===== config.mk =====
export PLATFORM = ihp-sg13g2
export DESIGN_NAME = ram_dist_sdp
export DESIGN_NICKNAME = d
export VERILOG_FILES = /design/src/rtl/ram_dist_pkg.sv /design/src/rtl/ram_dist_clr_seq.sv /design/src/rtl/ram_dist_sdp.sv
export SDC_FILE = /design/constraint.sdc
export NUM_CORES = 1
export LEC_CHECK = 0
export CAP_MARGIN = 0
export CORE_MARGIN = 25
export CORE_UTILIZATION = 50
export CTS_BUF_LIST = sg13g2_buf_8
export CTS_CLUSTER_DIAMETER = 200
export DETAILED_ROUTE_END_ITERATION = 7
export DONT_BUFFER_PORTS = 1
export GPL_ROUTABILITY_DRIVEN = 0
export GPL_TIMING_DRIVEN = 0
export PLACE_DENSITY = 0.79
export SETUP_SLACK_MARGIN = 0.3
export SLEW_MARGIN = 20
export SYNTH_ARGS = -nofsm -noshare
export SYNTH_HDL_FRONTEND = slang
export SYNTH_HIERARCHICAL = 1
export SYNTH_SLANG_ARGS = --single-unit
export TNS_END_PERCENT = 1

===== constraint.sdc =====
create_clock -name WCLK -period 1.3 [get_ports WCLK]
set_clock_uncertainty 0.1 [all_clocks]
set_input_delay 0.065 -clock WCLK [delete_from_list [all_inputs] [get_ports WCLK]]
set_output_delay 0.065 -clock WCLK [all_outputs]
set_load 0.02 [all_outputs]

===== src/rtl/ram_dist_pkg.sv =====
// ram_dist_pkg: shared types, read-latency constants and depth helper for the distributed RAM.
package ram_dist_pkg;

    typedef enum logic [0:0] {
        IDLE  = 1'b0,
        CLEAR = 1'b1
    } clr_state_e;

    localparam int RD_ASYNC = 0;
    localparam int RD_SYNC  = 1;

    function automatic int depth(input int aw);
        return 1 << aw;
    endfunction

endpackage


===== src/rtl/ram_dist_clr_seq.sv =====
// ram_dist_clr_seq: sweeps every address once after reset or on request, driving the clear write port.
module ram_dist_clr_seq
    import ram_dist_pkg::*;
#(
    parameter int ADDR_WIDTH = 5
) (
    input  logic                  clk_i,
    input  logic                  rst_i,
    input  logic                  clr_i,
    output logic                  busy_o,
    output logic                  we_o,
    output logic [ADDR_WIDTH-1:0] adr_o
);

    clr_state_e            state_q, state_d;
    logic [ADDR_WIDTH-1:0] ptr_q, ptr_d;
    logic                  last;

    // depth is a power of two, so the final address is all ones
    assign last = &ptr_q;

    always_comb begin
        state_d = (state_q == CLEAR) ? (last ? IDLE : CLEAR) : (clr_i ? CLEAR : IDLE);
        ptr_d   = (state_q == CLEAR && !last) ? ptr_q + 1'b1 : '0;
    end

    always_ff @(posedge clk_i) begin
        if (rst_i) begin
            state_q <= CLEAR;
            ptr_q   <= '0;
        end else begin
            state_q <= state_d;
            ptr_q   <= ptr_d;
        end
    end

    assign busy_o = (state_q == CLEAR);
    assign we_o   = busy_o;
    assign adr_o  = ptr_q;

endmodule


===== src/rtl/ram_dist_sdp.sv =====
// ram_dist_sdp: simple-dual-port distributed RAM with self-clearing sweep and 0/1-cycle read latency.
module ram_dist_sdp
    import ram_dist_pkg::*;
#(
    parameter int                    DATA_WIDTH   = 4,
    parameter int                    ADDR_WIDTH   = 5,
    parameter int                    READ_LATENCY = RD_ASYNC,
    parameter logic [DATA_WIDTH-1:0] INIT_VALUE   = '0
) (
    input  logic                  WCLK,
    input  logic                  RST,
    input  logic                  WE,
    input  logic [ADDR_WIDTH-1:0] WADR,
    input  logic [DATA_WIDTH-1:0] D,
    input  logic [ADDR_WIDTH-1:0] RADR,
    input  logic                  CLR,
    output logic [DATA_WIDTH-1:0] O,
    output logic                  BUSY
);

    localparam int DEPTH = depth(ADDR_WIDTH);

    if (DATA_WIDTH < 1 || DATA_WIDTH > 64) begin : g_bad_dw
        $error("ram_dist_sdp: DATA_WIDTH must be 1..64");
    end
    if (ADDR_WIDTH < 4 || ADDR_WIDTH > 10) begin : g_bad_aw
        $error("ram_dist_sdp: ADDR_WIDTH must be 4..10");
    end
    if (READ_LATENCY != RD_ASYNC && READ_LATENCY != RD_SYNC) begin : g_bad_rl
        $error("ram_dist_sdp: READ_LATENCY must be 0 or 1");
    end

    logic                  clr_we;
    logic [ADDR_WIDTH-1:0] clr_adr;
    logic                  wr_en;
    logic [ADDR_WIDTH-1:0] wr_adr;
    logic [DATA_WIDTH-1:0] wr_dat;
    logic [DATA_WIDTH-1:0] mem_q [DEPTH] = '{default: INIT_VALUE};

    ram_dist_clr_seq #(.ADDR_WIDTH(ADDR_WIDTH)) u_clr_seq (
        .clk_i  (WCLK),
        .rst_i  (RST),
        .clr_i  (CLR),
        .busy_o (BUSY),
        .we_o   (clr_we),
        .adr_o  (clr_adr)
    );

    // the sweep owns the write port while busy, so user writes are dropped then
    assign wr_en  = !RST && (clr_we || WE);
    assign wr_adr = clr_we ? clr_adr : WADR;
    assign wr_dat = clr_we ? INIT_VALUE : D;

    always_ff @(posedge WCLK) begin
        if (wr_en) mem_q[wr_adr] <= wr_dat;
    end

    if (READ_LATENCY == RD_SYNC) begin : g_sync
        logic [DATA_WIDTH-1:0] o_q = INIT_VALUE;
        always_ff @(posedge WCLK) begin
            o_q <= RST ? INIT_VALUE : mem_q[RADR];
        end
        assign O = o_q;
    end else begin : g_async
        assign O = mem_q[RADR];
    end

endmodule


* Word level (Yosys, flattened, before mapping)
Memory sizes are Yosys's and may differ from the RTL's.
Index checks and enable logic that the tools add are counted.
** Word-level totals
- Memory bits (read-only) :: 0
- Memories :: 1
- Bits in latches :: 0
- Bits in writable memories :: 128
- Bits of input ports :: 18
- Output and inout bits :: 5
- Register bits after elaboration :: 6
** Cells by class
- Bitwise operators :: 1
- Shift-type cells :: 0
- Equal/unequal tests :: 0
- $add $sub $neg :: 1
- Div/mod/pow operators :: 0
- Multiplexer cells :: 7
- $mul :: 0
- Order comparisons :: 0
- Reduce and logical (&&, ||, !) cells :: 7
** Memory list
- mem_q :: depth 32, width 4, read ports 1, clocked after Yosys merged registers in 0, write ports 1, line ram_dist_sdp.sv:38 : logic [DATA_WIDTH-1:0] mem_q [DEPTH] = '{default: INIT_VALUE};
** Operators with widths (number)
- $add 5x1->5 const B :: 1
- $mux 1 :: 5
- $mux 5 :: 1
- $reduce_and 5->1 :: 1
- $mux 4 :: 1
- $logic_and 1x1->1 :: 2
- $logic_not 1->1 :: 2
- $reduce_or 2->1 :: 1
- $logic_or 1x1->1 :: 1
- $not 1->1 :: 1

* Longest topological paths before layout
Gate-level depths: netlist (run 1).
- Depth in word-level cells :: 5
- Gate-level depth with buffers :: 8

* By module
The synthesis (run 1) kept the hierarchy.
** By module, submodules not included
- ram_dist_sdp :: instances 1, sequential area each 6270.6 um^2, cells an instance 467, area each 11976.6 um^2
- ram_dist_clr_seq :: instances 1, sequential area each 293.9 um^2, cells an instance 25, area each 469.9 um^2

* Worst setup path after synthesis (run 1)
No wires, ideal clock.
- Path kind :: register to register
- Start :: reg u_clr_seq.state_q, in the netlist u_clr_seq/busy_o
- End :: mem mem_q[17][0]
- Buffers on the path :: 4
- Path slack :: -0.155 ns
- Setup time :: 0.122 ns
- Stages on the path, launching flop included :: 8
- Period minus slack after synthesis :: 1.455 ns
- Data required time :: 1.078 ns
- Arrival time :: 1.233 ns
- Cells stage by stage :: dfrbpq_1 buf_1 buf_16 mux2_1 buf_8 buf_16 nor4_2 mux2_1
** On the way
- Word-level cells in the longest chain between the ends :: 4
** RTL lines
- from (decl) :: line ram_dist_clr_seq.sv:15 : clr_state_e state_q, state_d;
- from (signal assigned) :: line ram_dist_clr_seq.sv:32 : state_q <= state_d;
- $logic_or 1x1->1 :: line ram_dist_sdp.sv:50 : assign wr_en = !RST && (clr_we || WE);
- $logic_and 1x1->1 :: line ram_dist_sdp.sv:50
- $mux 1 :: line ram_dist_sdp.sv:55 : if (wr_en) mem_q[wr_adr] <= wr_dat;
- $mux 1 (implied by the code) :: line ram_dist_sdp.sv:55
- to (decl) :: line ram_dist_sdp.sv:38
Parallel ways exist; a longest one is shown, timed or not.

* Final worst setup path (run 1)
- Start :: reg u_clr_seq.state_q, in the netlist u_clr_seq/busy_o
- End :: mem mem_q[16][2]
The elaborated chain is that of the path after synthesis.

==> results.py, run 1 <==
metrics = {
    "floorplanning": {
        "die_w_um": 207.8,
        "initial_core_util": 0.5117,
        "dieHeight_um": 207.8,
        "dieArea_um2": 43170,
        "ios": 23,
        "tapCellCount": 0,
        "coreArea_um2": 24330,
        "row_count": 41,
    },
    "timing": {
        "drv_slew": 0,
        "rsz0062_at_grt": "true",
        "drv_fanout": 1,
        "hold_ws_ns": -0.03151,
        "timing.slew.headroom": 0.8423,
        "setup_ws_ns": -0.3577,
        "worstMarginPinSlew_ns": 0.3955,
        "clock.fmax_mhz": 603.2,
        "setup_viol": 132,
        "min_period_ns": 1.658,
        "finalHoldViolCount": 4,
        "fin_crit_sh": 1.275,
    },
    "synthesis": {
        "syn_inst": 492,
        "synth_top_area_frac": 0.5274,
        "yosysUniqueCellTypes": 34,
        "yosysWarnings": 4,
        "syn_avg_cell_area_um2": 25.30,
        "yosysTopAreaCell": "dfrbpq_1",
        "synth_area_um2": 12450,
        "synth_top_cells_by_count": "134 x dfrbpq_1, 132 x mux2_1, 32 x mux4_1",
        "ys_seq_elements": 134,
        "synthFlopType": "dfrbpq_1",
        "ys_top_cells_by_area": "dfrbpq_1 53%, mux2_1 19%, mux4_1 9.8%",
        "yosysMostFrequentCell": "dfrbpq_1",
        "yosysSeqAreaShare": 0.5274,
    },
    "worst_setup_path": {
        "required_ns": 1.38,
        "path_cells": "buf_8, buf_16, buf_16, buf_16, buf_16, nor2b_1, a22oi_1, buf_4, nor4_2, buf_8, mux2_1",
        "slowest_delay_ns": 0.23,
        "critPathKind": "reg2reg",
        "crit_slowest_cell": "dfrbpq_2",
        "end_kind": "register",
        "crit_fanout": 8,
        "start_kind": "register",
        "crit_top_cell": "buf_16",
        "rr_worst_depth": 11,
        "worstPathArrival_ns": 1.74,
    },
    "global_route": {
        "grt_pass1_wl_mm": 39.48,
        "antenna_found_initial": 0,
        "grt_pass1_vias": 5029,
        "grt_usage": 0.08506,
        "grt_max_degree": 17,
        "grt_overflow": 0,
    },
    "clocking": {
        "clock_latency_ns": 0.30,
        "htreeDepth": 5,
        "tritoncts": "built",
        "clock_sinks": 134,
        "numCtsBuffers": 49,
        "clk_path_buf_depth": 3,
        "clk_pin_slew_ns": 0.02,
        "root_buffer": "buf_8",
        "postCtsHoldBufs": 3,
    },
    "placement": {
        "dp_cells": 653,
        "dp_hpwl_mm": 19.27,
        "io_buffers": 0,
    },
    "route": {
        "vias_per_cell": 6.289,
        "drc_errors": 0,
        "routed-via-count": 4679,
        "final_antenna_net_count": 0,
        "dr.pass1.iters": 4,
        "detail_route.wl_per_cell_um": 35.56,
        "routed_wl_mm": 26.46,
        "drt_iter0_drc": 255,
    },
    "layout": {
        "n_antenna_cell": 0,
        "area_growth_pct": 27.01,
        "num-fill-cells": 1082,
        "final_util": 0.6499,
        "drive_gt1_frac": 0.2298,
        "fin_cells": 744,
        "nets": 758,
    },
    "hold_path": {
        "worstHoldPathType": "in2reg",
        "hold_depth": 3,
    },
    "power_and_ir_drop": {
        "leakage_nw": 664.1,
        "ir_drop_v": 0.007349,
        "powerDensity_nw_per_um2": 658.5,
        "report.power.total_mw": 10.41,
    },
    "status": {
        "status": "finished, violations left",
        "violations": "negative hold slack, max-fanout violations, negative setup slack",
    },
    "run": {
        "drv_cap": 0,
    },
}
[power by group]
group | switching, mW | internal [mW] | total (mW)
Combinational | 0.258 | 0.306 | 0.563
Clock | 1.37 | 2.77 | 4.14
Sequential | 0.0348 | 5.67 | 5.71
Total | 1.66 | 8.75 | 10.4
[registers in the layout, indices dropped and copies added (netlist names)]
name              flops
mem_q               128
u_clr_seq/adr_o       5
u_clr_seq/busy_o      1
[layout make-up]
type	count	area [µm²]	area share
inverters	4	21.77	0.001377
plain buffers	55	787.5	0.04981
clock buffers	49	1156	0.07311
tie cells	134	972.5	0.06152
multi-input cells	297	5193	0.3285
repair buffers	65	1080	0.06829
flip-flops and latches	134	6566	0.4154
clock inverters	6	32.66	0.002066
[kinds of logic (layout without fill, tap and decap cells)]
| family | count (synthesis) | after routing | synth area share |
|---|---|---|---|
| compound gates | 27 | 27 | 0.02185 |
| xor+xnor | 4 | 4 | 0.004665 |
| buf+inv | 59 | 179 | 0.05816 |
| flops | 134 | 134 | 0.5274 |
| mux | 164 | 164 | 0.2904 |
| other cells | 2 | 134 | 0.001166 |
| simple gates | 102 | 102 | 0.09636 |
[final timing paths]
kind,slack [ns],start,end
min,-0.03,D[3],mem_q[2][3]
max reg2reg,-0.36,u_clr_seq/busy_o,mem_q[16][2]
max,-0.36,u_clr_seq/busy_o,mem_q[16][2]
min reg2reg,0.22,mem_q[30][2],mem_q[30][2]
[routing by layer]
| metal | global-route usage | routed length, µm | vias up |
|---|---|---|---|
| Metal1 | - | - | 2311 |
| Metal4 | 0.002070 | 1185 | 4 |
| Metal5 | 0 | 22 | - |
| Metal3 | 0.1289 | 11010 | 163 |
| Metal2 | 0.2192 | 14240 | 2201 |
[per-stage QoR]
stage	area [µm²]	setup TNS [ns]	worst slack (ns)
global route	15810	-40.89	-0.4006
CTS	15730	-29.87	-0.2924
global placement	13420	-25.15	-0.3324
finish	15810	-31.53	-0.3577
detailed placement	13630	-86.38	-1.096
floorplan	13420	-2.589	-0.05753
[critical path: cells and delay by family (launching register included)]
kind            cells  cell delay, ns
compound gates      1            0.12
buf+inv             7            0.62
flops               1            0.23
mux                 1            0.16
simple gates        2            0.30
[placed cells by master (no fill, tap or decap), drive strengths merged]
cell type / count
buf: 166
tiehi: 134
dfrbpq: 134
mux2: 132
mux4: 32
nor4: 20
o21ai: 16
nand3b: 13
nand3: 12
or2: 11
nor2b: 11
inv: 10
nor2: 10
nand2b: 9
a22oi: 7
nand2: 7
nor3: 4
and2: 3
dlygate4sd3: 3
nand4: 2
a21oi: 2
xnor2: 2
xor2: 2
a221oi: 1
a21o: 1
[repair_timing]
action / 4_1_cts / 5_1_grt
setup buffers: 30 / 3
resized for setup: 71 / 13
pin swaps: 43 / 22
setup endpoints to repair: 132 / 134
endpoints found under the hold margin: 14 / 6
Note: power is estimated with default switching activity, not from simulation.
==> run 2: changes to the inputs <==
--- a/config.mk
+++ b/config.mk
@@ -21,4 +21,3 @@
 export SYNTH_HDL_FRONTEND = slang
 export SYNTH_HIERARCHICAL = 1
 export SYNTH_SLANG_ARGS = --single-unit
-export TNS_END_PERCENT = 1
==> results.py, run 2 (synthesis gave the netlist of run 1 again) <==
metrics = {
    "status": {
        "status": "finished, violations left",
        "violations": "negative hold slack, max-fanout violations, negative setup slack",
    },
    "placement": {
        "io_buffers": 0,
        "dp_hpwl_mm": 18.77,
        "place_area_um2": 13720,
    },
    "timing": {
        "timing.slew.headroom": 0.8426,
        "setup_ws_ns": -0.4703,
        "fin_crit_sh": 1.362,
        "finalHoldViolCount": 2,
        "rsz0062_at_grt": "true",
        "totalNegativeSetupSlack_ns": -42.91,
        "clock.fmax_mhz": 564.9,
        "drv_fanout": 1,
        "setup_viol": 132,
        "worstMarginPinSlew_ns": 0.3946,
        "hold_ws_ns": -0.007859,
        "min_period_ns": 1.770,
        "drv_slew": 0,
    },
    "layout": {
        "drive_gt1_frac": 0.2565,
        "postLayoutCellArea_um2": 16240,
        "largest_reg_flops": 128,
        "final_util": 0.6674,
        "area_growth_pct": 30.44,
        "top_register": "mem_q",
        "mostFrequentLayoutCells": "134 x tiehi, 132 x mux2_1, 123 x dfrbpq_1",
        "n_antenna_cell": 0,
        "nets": 786,
        "layout_commonest_cell": "tiehi",
    },
    "hold_path": {
        "hold_depth": 3,
        "worstHoldPathType": "in2reg",
        "hp-start": "D[3]",
    },
    "power_and_ir_drop": {
        "pwr-share-comb": 0.057,
        "report.power.total_mw": 10.47,
        "clkPwrFrac": 0.397,
        "ir_drop_v": 0.006720,
        "leakage_nw": 654.2,
        "seq_power_share": 0.546,
        "swShare": 0.1619,
        "p_int_mw": 8.773,
        "powerDensity_nw_per_um2": 644.8,
        "power.switching_mw": 1.695,
    },
    "worst_setup_path": {
        "required_ns": 1.38,
        "rr_worst_depth": 12,
        "worstPathArrival_ns": 1.85,
        "end_kind": "register",
        "startpoint": "u_clr_seq/busy_o",
        "crit_fanout": 8,
        "start_kind": "register",
        "critPathKind": "reg2reg",
        "r2r-start": "u_clr_seq/busy_o",
    },
    "floorplanning": {
        "ios": 23,
        "tapCellCount": 0,
        "row_count": 41,
        "coreArea_um2": 24330,
        "die_w_um": 207.8,
        "initial_core_util": 0.5117,
        "dieArea_um2": 43170,
        "dieHeight_um": 207.8,
    },
    "clocking": {
        "postCtsHoldBufs": 4,
        "clk_pin_slew_ns": 0.03,
        "clk_path_buf_depth": 3,
        "clock_latency_ns": 0.30,
        "root_buffer": "buf_8",
        "tritoncts": "built",
        "numCtsBuffers": 49,
        "clock_sinks": 134,
        "htreeDepth": 5,
    },
    "global_route": {
        "grt.metal2_usage": 0.2188,
        "grt_max_degree": 17,
        "grt_pass1_wl_mm": 40.28,
        "grt_overflow": 0,
        "grtUsagemetal3": 0.1343,
        "grt_pass1_vias": 5132,
        "grt_util_metal4": 0.005381,
        "grt_usage": 0.08722,
        "grt.busiest_layer": "Metal2",
        "antenna_found_initial": 0,
    },
    "route": {
        "detail_route.wl_per_cell_um": 35.71,
        "routed_wl_mm": 27.57,
        "routed-via-count": 4799,
        "drc_errors": 0,
        "vias_per_cell": 6.216,
        "final_antenna_net_count": 0,
        "dr.pass1.iters": 4,
        "drt_iter0_drc": 258,
    },
    "run": {
        "drv_cap": 0,
    },
}
-- run 2: layout make-up --
class | instances | area (µm²)
multi-input cells | 297 | 5196
repair buffers | 93 | 1375
inverters | 4 | 21.77
flip-flops and latches | 134 | 6584
tie cells | 134 | 972.5
plain buffers | 55 | 896.3
clock inverters | 6 | 32.66
clock buffers | 49 | 1156
fillers | 1022 | 8090
-- run 2: per-stage QoR --
step                      hold slack (ns)  std cells  worst slack [ns]
after floorplan                   0.08981        624          -0.05719
after global placement             0.1000        624           -0.3112
after detailed placement          0.09795        653           -0.8432
after CTS                        -0.02782        763           -0.3894
after global routing             -0.02817        772           -0.5299
final                           -0.007859        772           -0.4703
-- run 2: metal layers --
metal / up-vias / wire, µm
Metal2: 2266 / 14380
Metal4: 4 / 1409
Metal5: - / 40
Metal1: 2369 / -
Metal3: 160 / 11740
-- run 2: final timing paths --
| check | to | slack [ns] |
|---|---|---|
| worst max-delay path | mem_q[21][0] | -0.47 |
| worst min-delay path | mem_q[2][3] | -0.008 |
| worst max register to register | mem_q[21][0] | -0.47 |
| worst min register to register | u_clr_seq/adr_o[0] | 0.21 |
-- run 2: worst max-delay path: stages, from the launching register on --
cell and delay (ns):
dfrbpq_2 0.23, buf_8 0.10, buf_16 0.07, buf_16 0.07
buf_1 0.08, buf_8 0.08, buf_8 0.08, nor2_2 0.06
a22oi_1 0.08, buf_2 0.13, nor4_2 0.25, buf_8 0.15
mux2_1 0.15
-- run 2: repair_timing --
action                                  in CTS  in global routing
hold endpoints to repair                    12                  2
setup buffers                               51                  9
endpoints found under the setup margin     132                134
resized for setup                           89                 28
pin swaps                                   37                 18
cloned                                       0                  0
-- run 2: power groups by stage --
stage,Clock [mW],Combinational (mW),Sequential [mW]
3_3_place_gp,0,0.460,5.75
3_5_place_dp,0,0.488,5.75
4_1_cts,4.16,0.553,5.71
6_report,4.16,0.596,5.71
5_1_grt,4.39,0.631,5.72
2_1_floorplan,0,0.397,5.74
==> run 3: changes to the inputs <==
--- a/config.mk
+++ b/config.mk
@@ -5,6 +5,7 @@
 export SDC_FILE = /design/constraint.sdc
 export NUM_CORES = 1
 export LEC_CHECK = 0
+export ABC_AREA = 1
 export CAP_MARGIN = 0
 export CORE_MARGIN = 25
 export CORE_UTILIZATION = 50
@@ -14,9 +15,9 @@
 export DONT_BUFFER_PORTS = 1
 export GPL_ROUTABILITY_DRIVEN = 0
 export GPL_TIMING_DRIVEN = 0
-export PLACE_DENSITY = 0.79
+export PLACE_DENSITY = 0.77
 export SETUP_SLACK_MARGIN = 0.3
-export SLEW_MARGIN = 20
+export SLEW_MARGIN = 30
 export SYNTH_ARGS = -nofsm -noshare
 export SYNTH_HDL_FRONTEND = slang
 export SYNTH_HIERARCHICAL = 1
==> constraint.sdc (replaced) <==
create_clock -name WCLK -period 2.13 [get_ports WCLK]
set_clock_uncertainty 0.1 [all_clocks]
set_input_delay 0.1065 -clock WCLK [delete_from_list [all_inputs] [get_ports WCLK]]
set_output_delay 0.1065 -clock WCLK [all_outputs]
set_load 0.02 [all_outputs]
==> results.py, run 3 <==
metrics = {
    "floorplanning": {
        "initial_core_util": 0.5160,
        "dieArea_um2": 43750,
        "die_w_um": 209.2,
        "tapCellCount": 0,
        "ios": 23,
        "row_count": 41,
        "coreArea_um2": 24550,
        "dieHeight_um": 209.2,
    },
    "timing": {
        "drv_slew": 0,
        "rsz0062_at_grt": "false",
        "min_period_ns": 1.741,
        "drv_fanout": 1,
        "totalNegativeSetupSlack_ns": 0,
        "setup_viol": 0,
        "worstMarginPinSlew_ns": 0.2838,
        "hold_ws_ns": 0.1131,
        "finalHoldViolCount": 0,
        "clock.fmax_mhz": 574.5,
        "timing.slew.headroom": 0.8868,
        "fin_crit_sh": 0.8172,
    },
    "synthesis": {
        "yosysMostFrequentCell": "nand2_1",
        "synth_area_um2": 12670,
        "ys_seq_elements": 134,
        "ys_top_cells_by_area": "dfrbpq_1 52%, nand2_1 14%, o21ai_1 9.2%",
        "yosysWarnings": 4,
        "syn_inst": 840,
        "yosysUniqueCellTypes": 25,
        "yosysTopAreaCell": "dfrbpq_1",
        "synthFlopType": "dfrbpq_1",
        "syn_avg_cell_area_um2": 15.08,
        "yosysSeqAreaShare": 0.5183,
        "synth_top_cells_by_count": "240 x nand2_1, 134 x dfrbpq_1, 129 x o21ai_1",
        "synth_top_area_frac": 0.5183,
    },
    "clocking": {
        "numCtsBuffers": 49,
        "clk_pin_slew_ns": 0.02,
        "root_buffer": "buf_8",
        "clock_sinks": 134,
        "clk_path_buf_depth": 3,
        "clock_latency_ns": 0.31,
        "htreeDepth": 5,
        "tritoncts": "built",
    },
    "power_and_ir_drop": {
        "powerDensity_nw_per_um2": 410.0,
        "report.power.total_mw": 6.227,
        "leakage_nw": 663.5,
        "ir_drop_v": 0.008937,
    },
    "layout": {
        "top_register": "mem_q",
        "n_antenna_cell": 0,
        "nets": 1083,
        "mostFrequentLayoutCells": "240 x nand2_1, 134 x dfrbpq_1, 134 x tiehi",
        "drive_gt1_frac": 0.1347,
        "final_util": 0.6186,
        "largest_reg_flops": 128,
        "layout_commonest_cell": "nand2_1",
        "area_growth_pct": 19.90,
        "num-fill-cells": 1295,
    },
    "global_route": {
        "grt_max_degree": 17,
        "grt_usage": 0.08276,
        "antenna_found_initial": 0,
        "grt_overflow": 0,
        "grt_pass1_vias": 6030,
        "grt_pass1_wl_mm": 41.44,
    },
    "status": {
        "violations": "max-fanout violations",
        "status": "finished, violations left",
    },
    "run": {
        "drv_cap": 0,
    },
    "worst_setup_path": {
        "worstPathArrival_ns": 1.53,
        "crit_fanout": 8,
        "reg2reg_setup_slack_ns": 0.43,
        "startpoint": "RADR[2]",
        "end_kind": "output port",
        "reg2reg_to": "mem_q[21][2]",
        "critPathKind": "in2out",
        "start_kind": "primary input",
        "r2r-start": "u_clr_seq/busy_o",
        "rr_worst_depth": 10,
        "required_ns": 1.92,
    },
    "route": {
        "routed_wl_mm": 27.12,
        "vias_per_cell": 5.647,
        "wl_metal3_mm": 12.13,
        "drc_errors": 0,
        "wl_metal2_mm": 13.24,
        "final_antenna_net_count": 0,
        "drt_iter0_drc": 372,
        "detail_route.wl_per_cell_um": 25.37,
        "routed-via-count": 6037,
        "dr.pass1.iters": 4,
        "metal4_length_mm": 1.669,
    },
    "hold_path": {
        "worstHoldPathType": "in2reg",
        "hold_depth": 6,
        "min_to": "mem_q[3][1]",
        "hp-start": "RST",
    },
    "placement": {
        "io_buffers": 0,
        "dp_hpwl_mm": 20.19,
    },
}
[run 3: cell count changes after synthesis, moves of 11 or more]
cell	change
a21oi_1	+15
nor2_1	+17
mux2_1	-132
or2_1	-11
nand2_1	+236
nand2b_1	+39
nand3_1	+61
inv_1	+38
nand2_2	+34
nor2_2	+14
mux4_1	-32
nor4_2	-17
o21ai_1	+113
[run 3: layout make-up]
cell class | instances | area [µm²] | share of cell area
Clock inverter | 6 | 32.66 | 0.002151
Sequential cell | 134 | 6565 | 0.4323
Multi-Input combinational cell | 612 | 5274 | 0.3473
Inverter | 48 | 286.7 | 0.01888
Timing Repair Buffer | 42 | 373.8 | 0.02461
Buffer | 44 | 526.2 | 0.03465
Clock buffer | 49 | 1156 | 0.07611
Tie cell | 134 | 972.5 | 0.06404
[run 3: critical path: stages]
cell      delay (ns)
buf_2           0.11
buf_4           0.12
buf_2           0.14
buf_4           0.13
buf_1           0.21
nand2b_1        0.10
nand3b_1        0.06
nand3_1         0.11
nand3_1         0.12
nand2_1         0.09
nand2_1         0.06
nand2_1         0.16
[run 3: metal layers]
metal / vias up / track usage / part of all wire
Metal5: - / 0 / 0.0031
Metal4: 14 / 0.006686 / 0.062
Metal3: 220 / 0.1359 / 0.45
Metal2: 2663 / 0.1951 / 0.49
Metal1: 3140 / - / -
[run 3: cells by family (layout without fill, tap and decap cells)]
family	after synthesis	after routing	synth area share
AO/OA/AOI/OAI	145	145	0.1039
XOR/XNOR	4	4	0.004584
flip-flops	134	134	0.5183
other	2	134	0.001146
buffers and inverters	92	189	0.06417
AND/OR/NAND/NOR	463	463	0.3080
[run 3: report_power, final]
part / internal (mW) / switching [mW] / total, mW
logic: 0.0901 / 0.182 / 0.273
clock network: 1.69 / 0.850 / 2.54
registers: 3.41 / 0.00289 / 3.42
[run 3: worst max-delay path by stage]
stage | endpoint | slack (ns) | cells past startpoint
2_1_floorplan | mem_q[2][3] | 0.84 | 10
3_3_place_gp | mem_q[1][3] | 0.66 | 9
3_5_place_dp | O[0] | 0.34 | 12
4_1_cts | O[2] | 0.32 | 12
5_1_grt | mem_q[17][1] | 0.30 | 10
6_report | O[3] | 0.39 | 12
[run 3: per-stage QoR]
step | setup slack [ns] | cells | area, µm²
3_5_place_dp | 0.3441 | 1008 | 13890
5_1_grt | 0.3035 | 1069 | 15190
2_1_floorplan | 0.8434 | 972 | 13620
6_report | 0.3894 | 1069 | 15190
3_3_place_gp | 0.6554 | 972 | 13620
4_1_cts | 0.3210 | 1069 | 15170
[run 3: what timing repair did]
item / in CTS / in global routing
setup endpoints to repair: 0 / 4
setup buffers: 0 / 0
hold endpoints to repair: 15 / 0
gates resized for setup: 0 / 8
hold buffers: 6 / 0
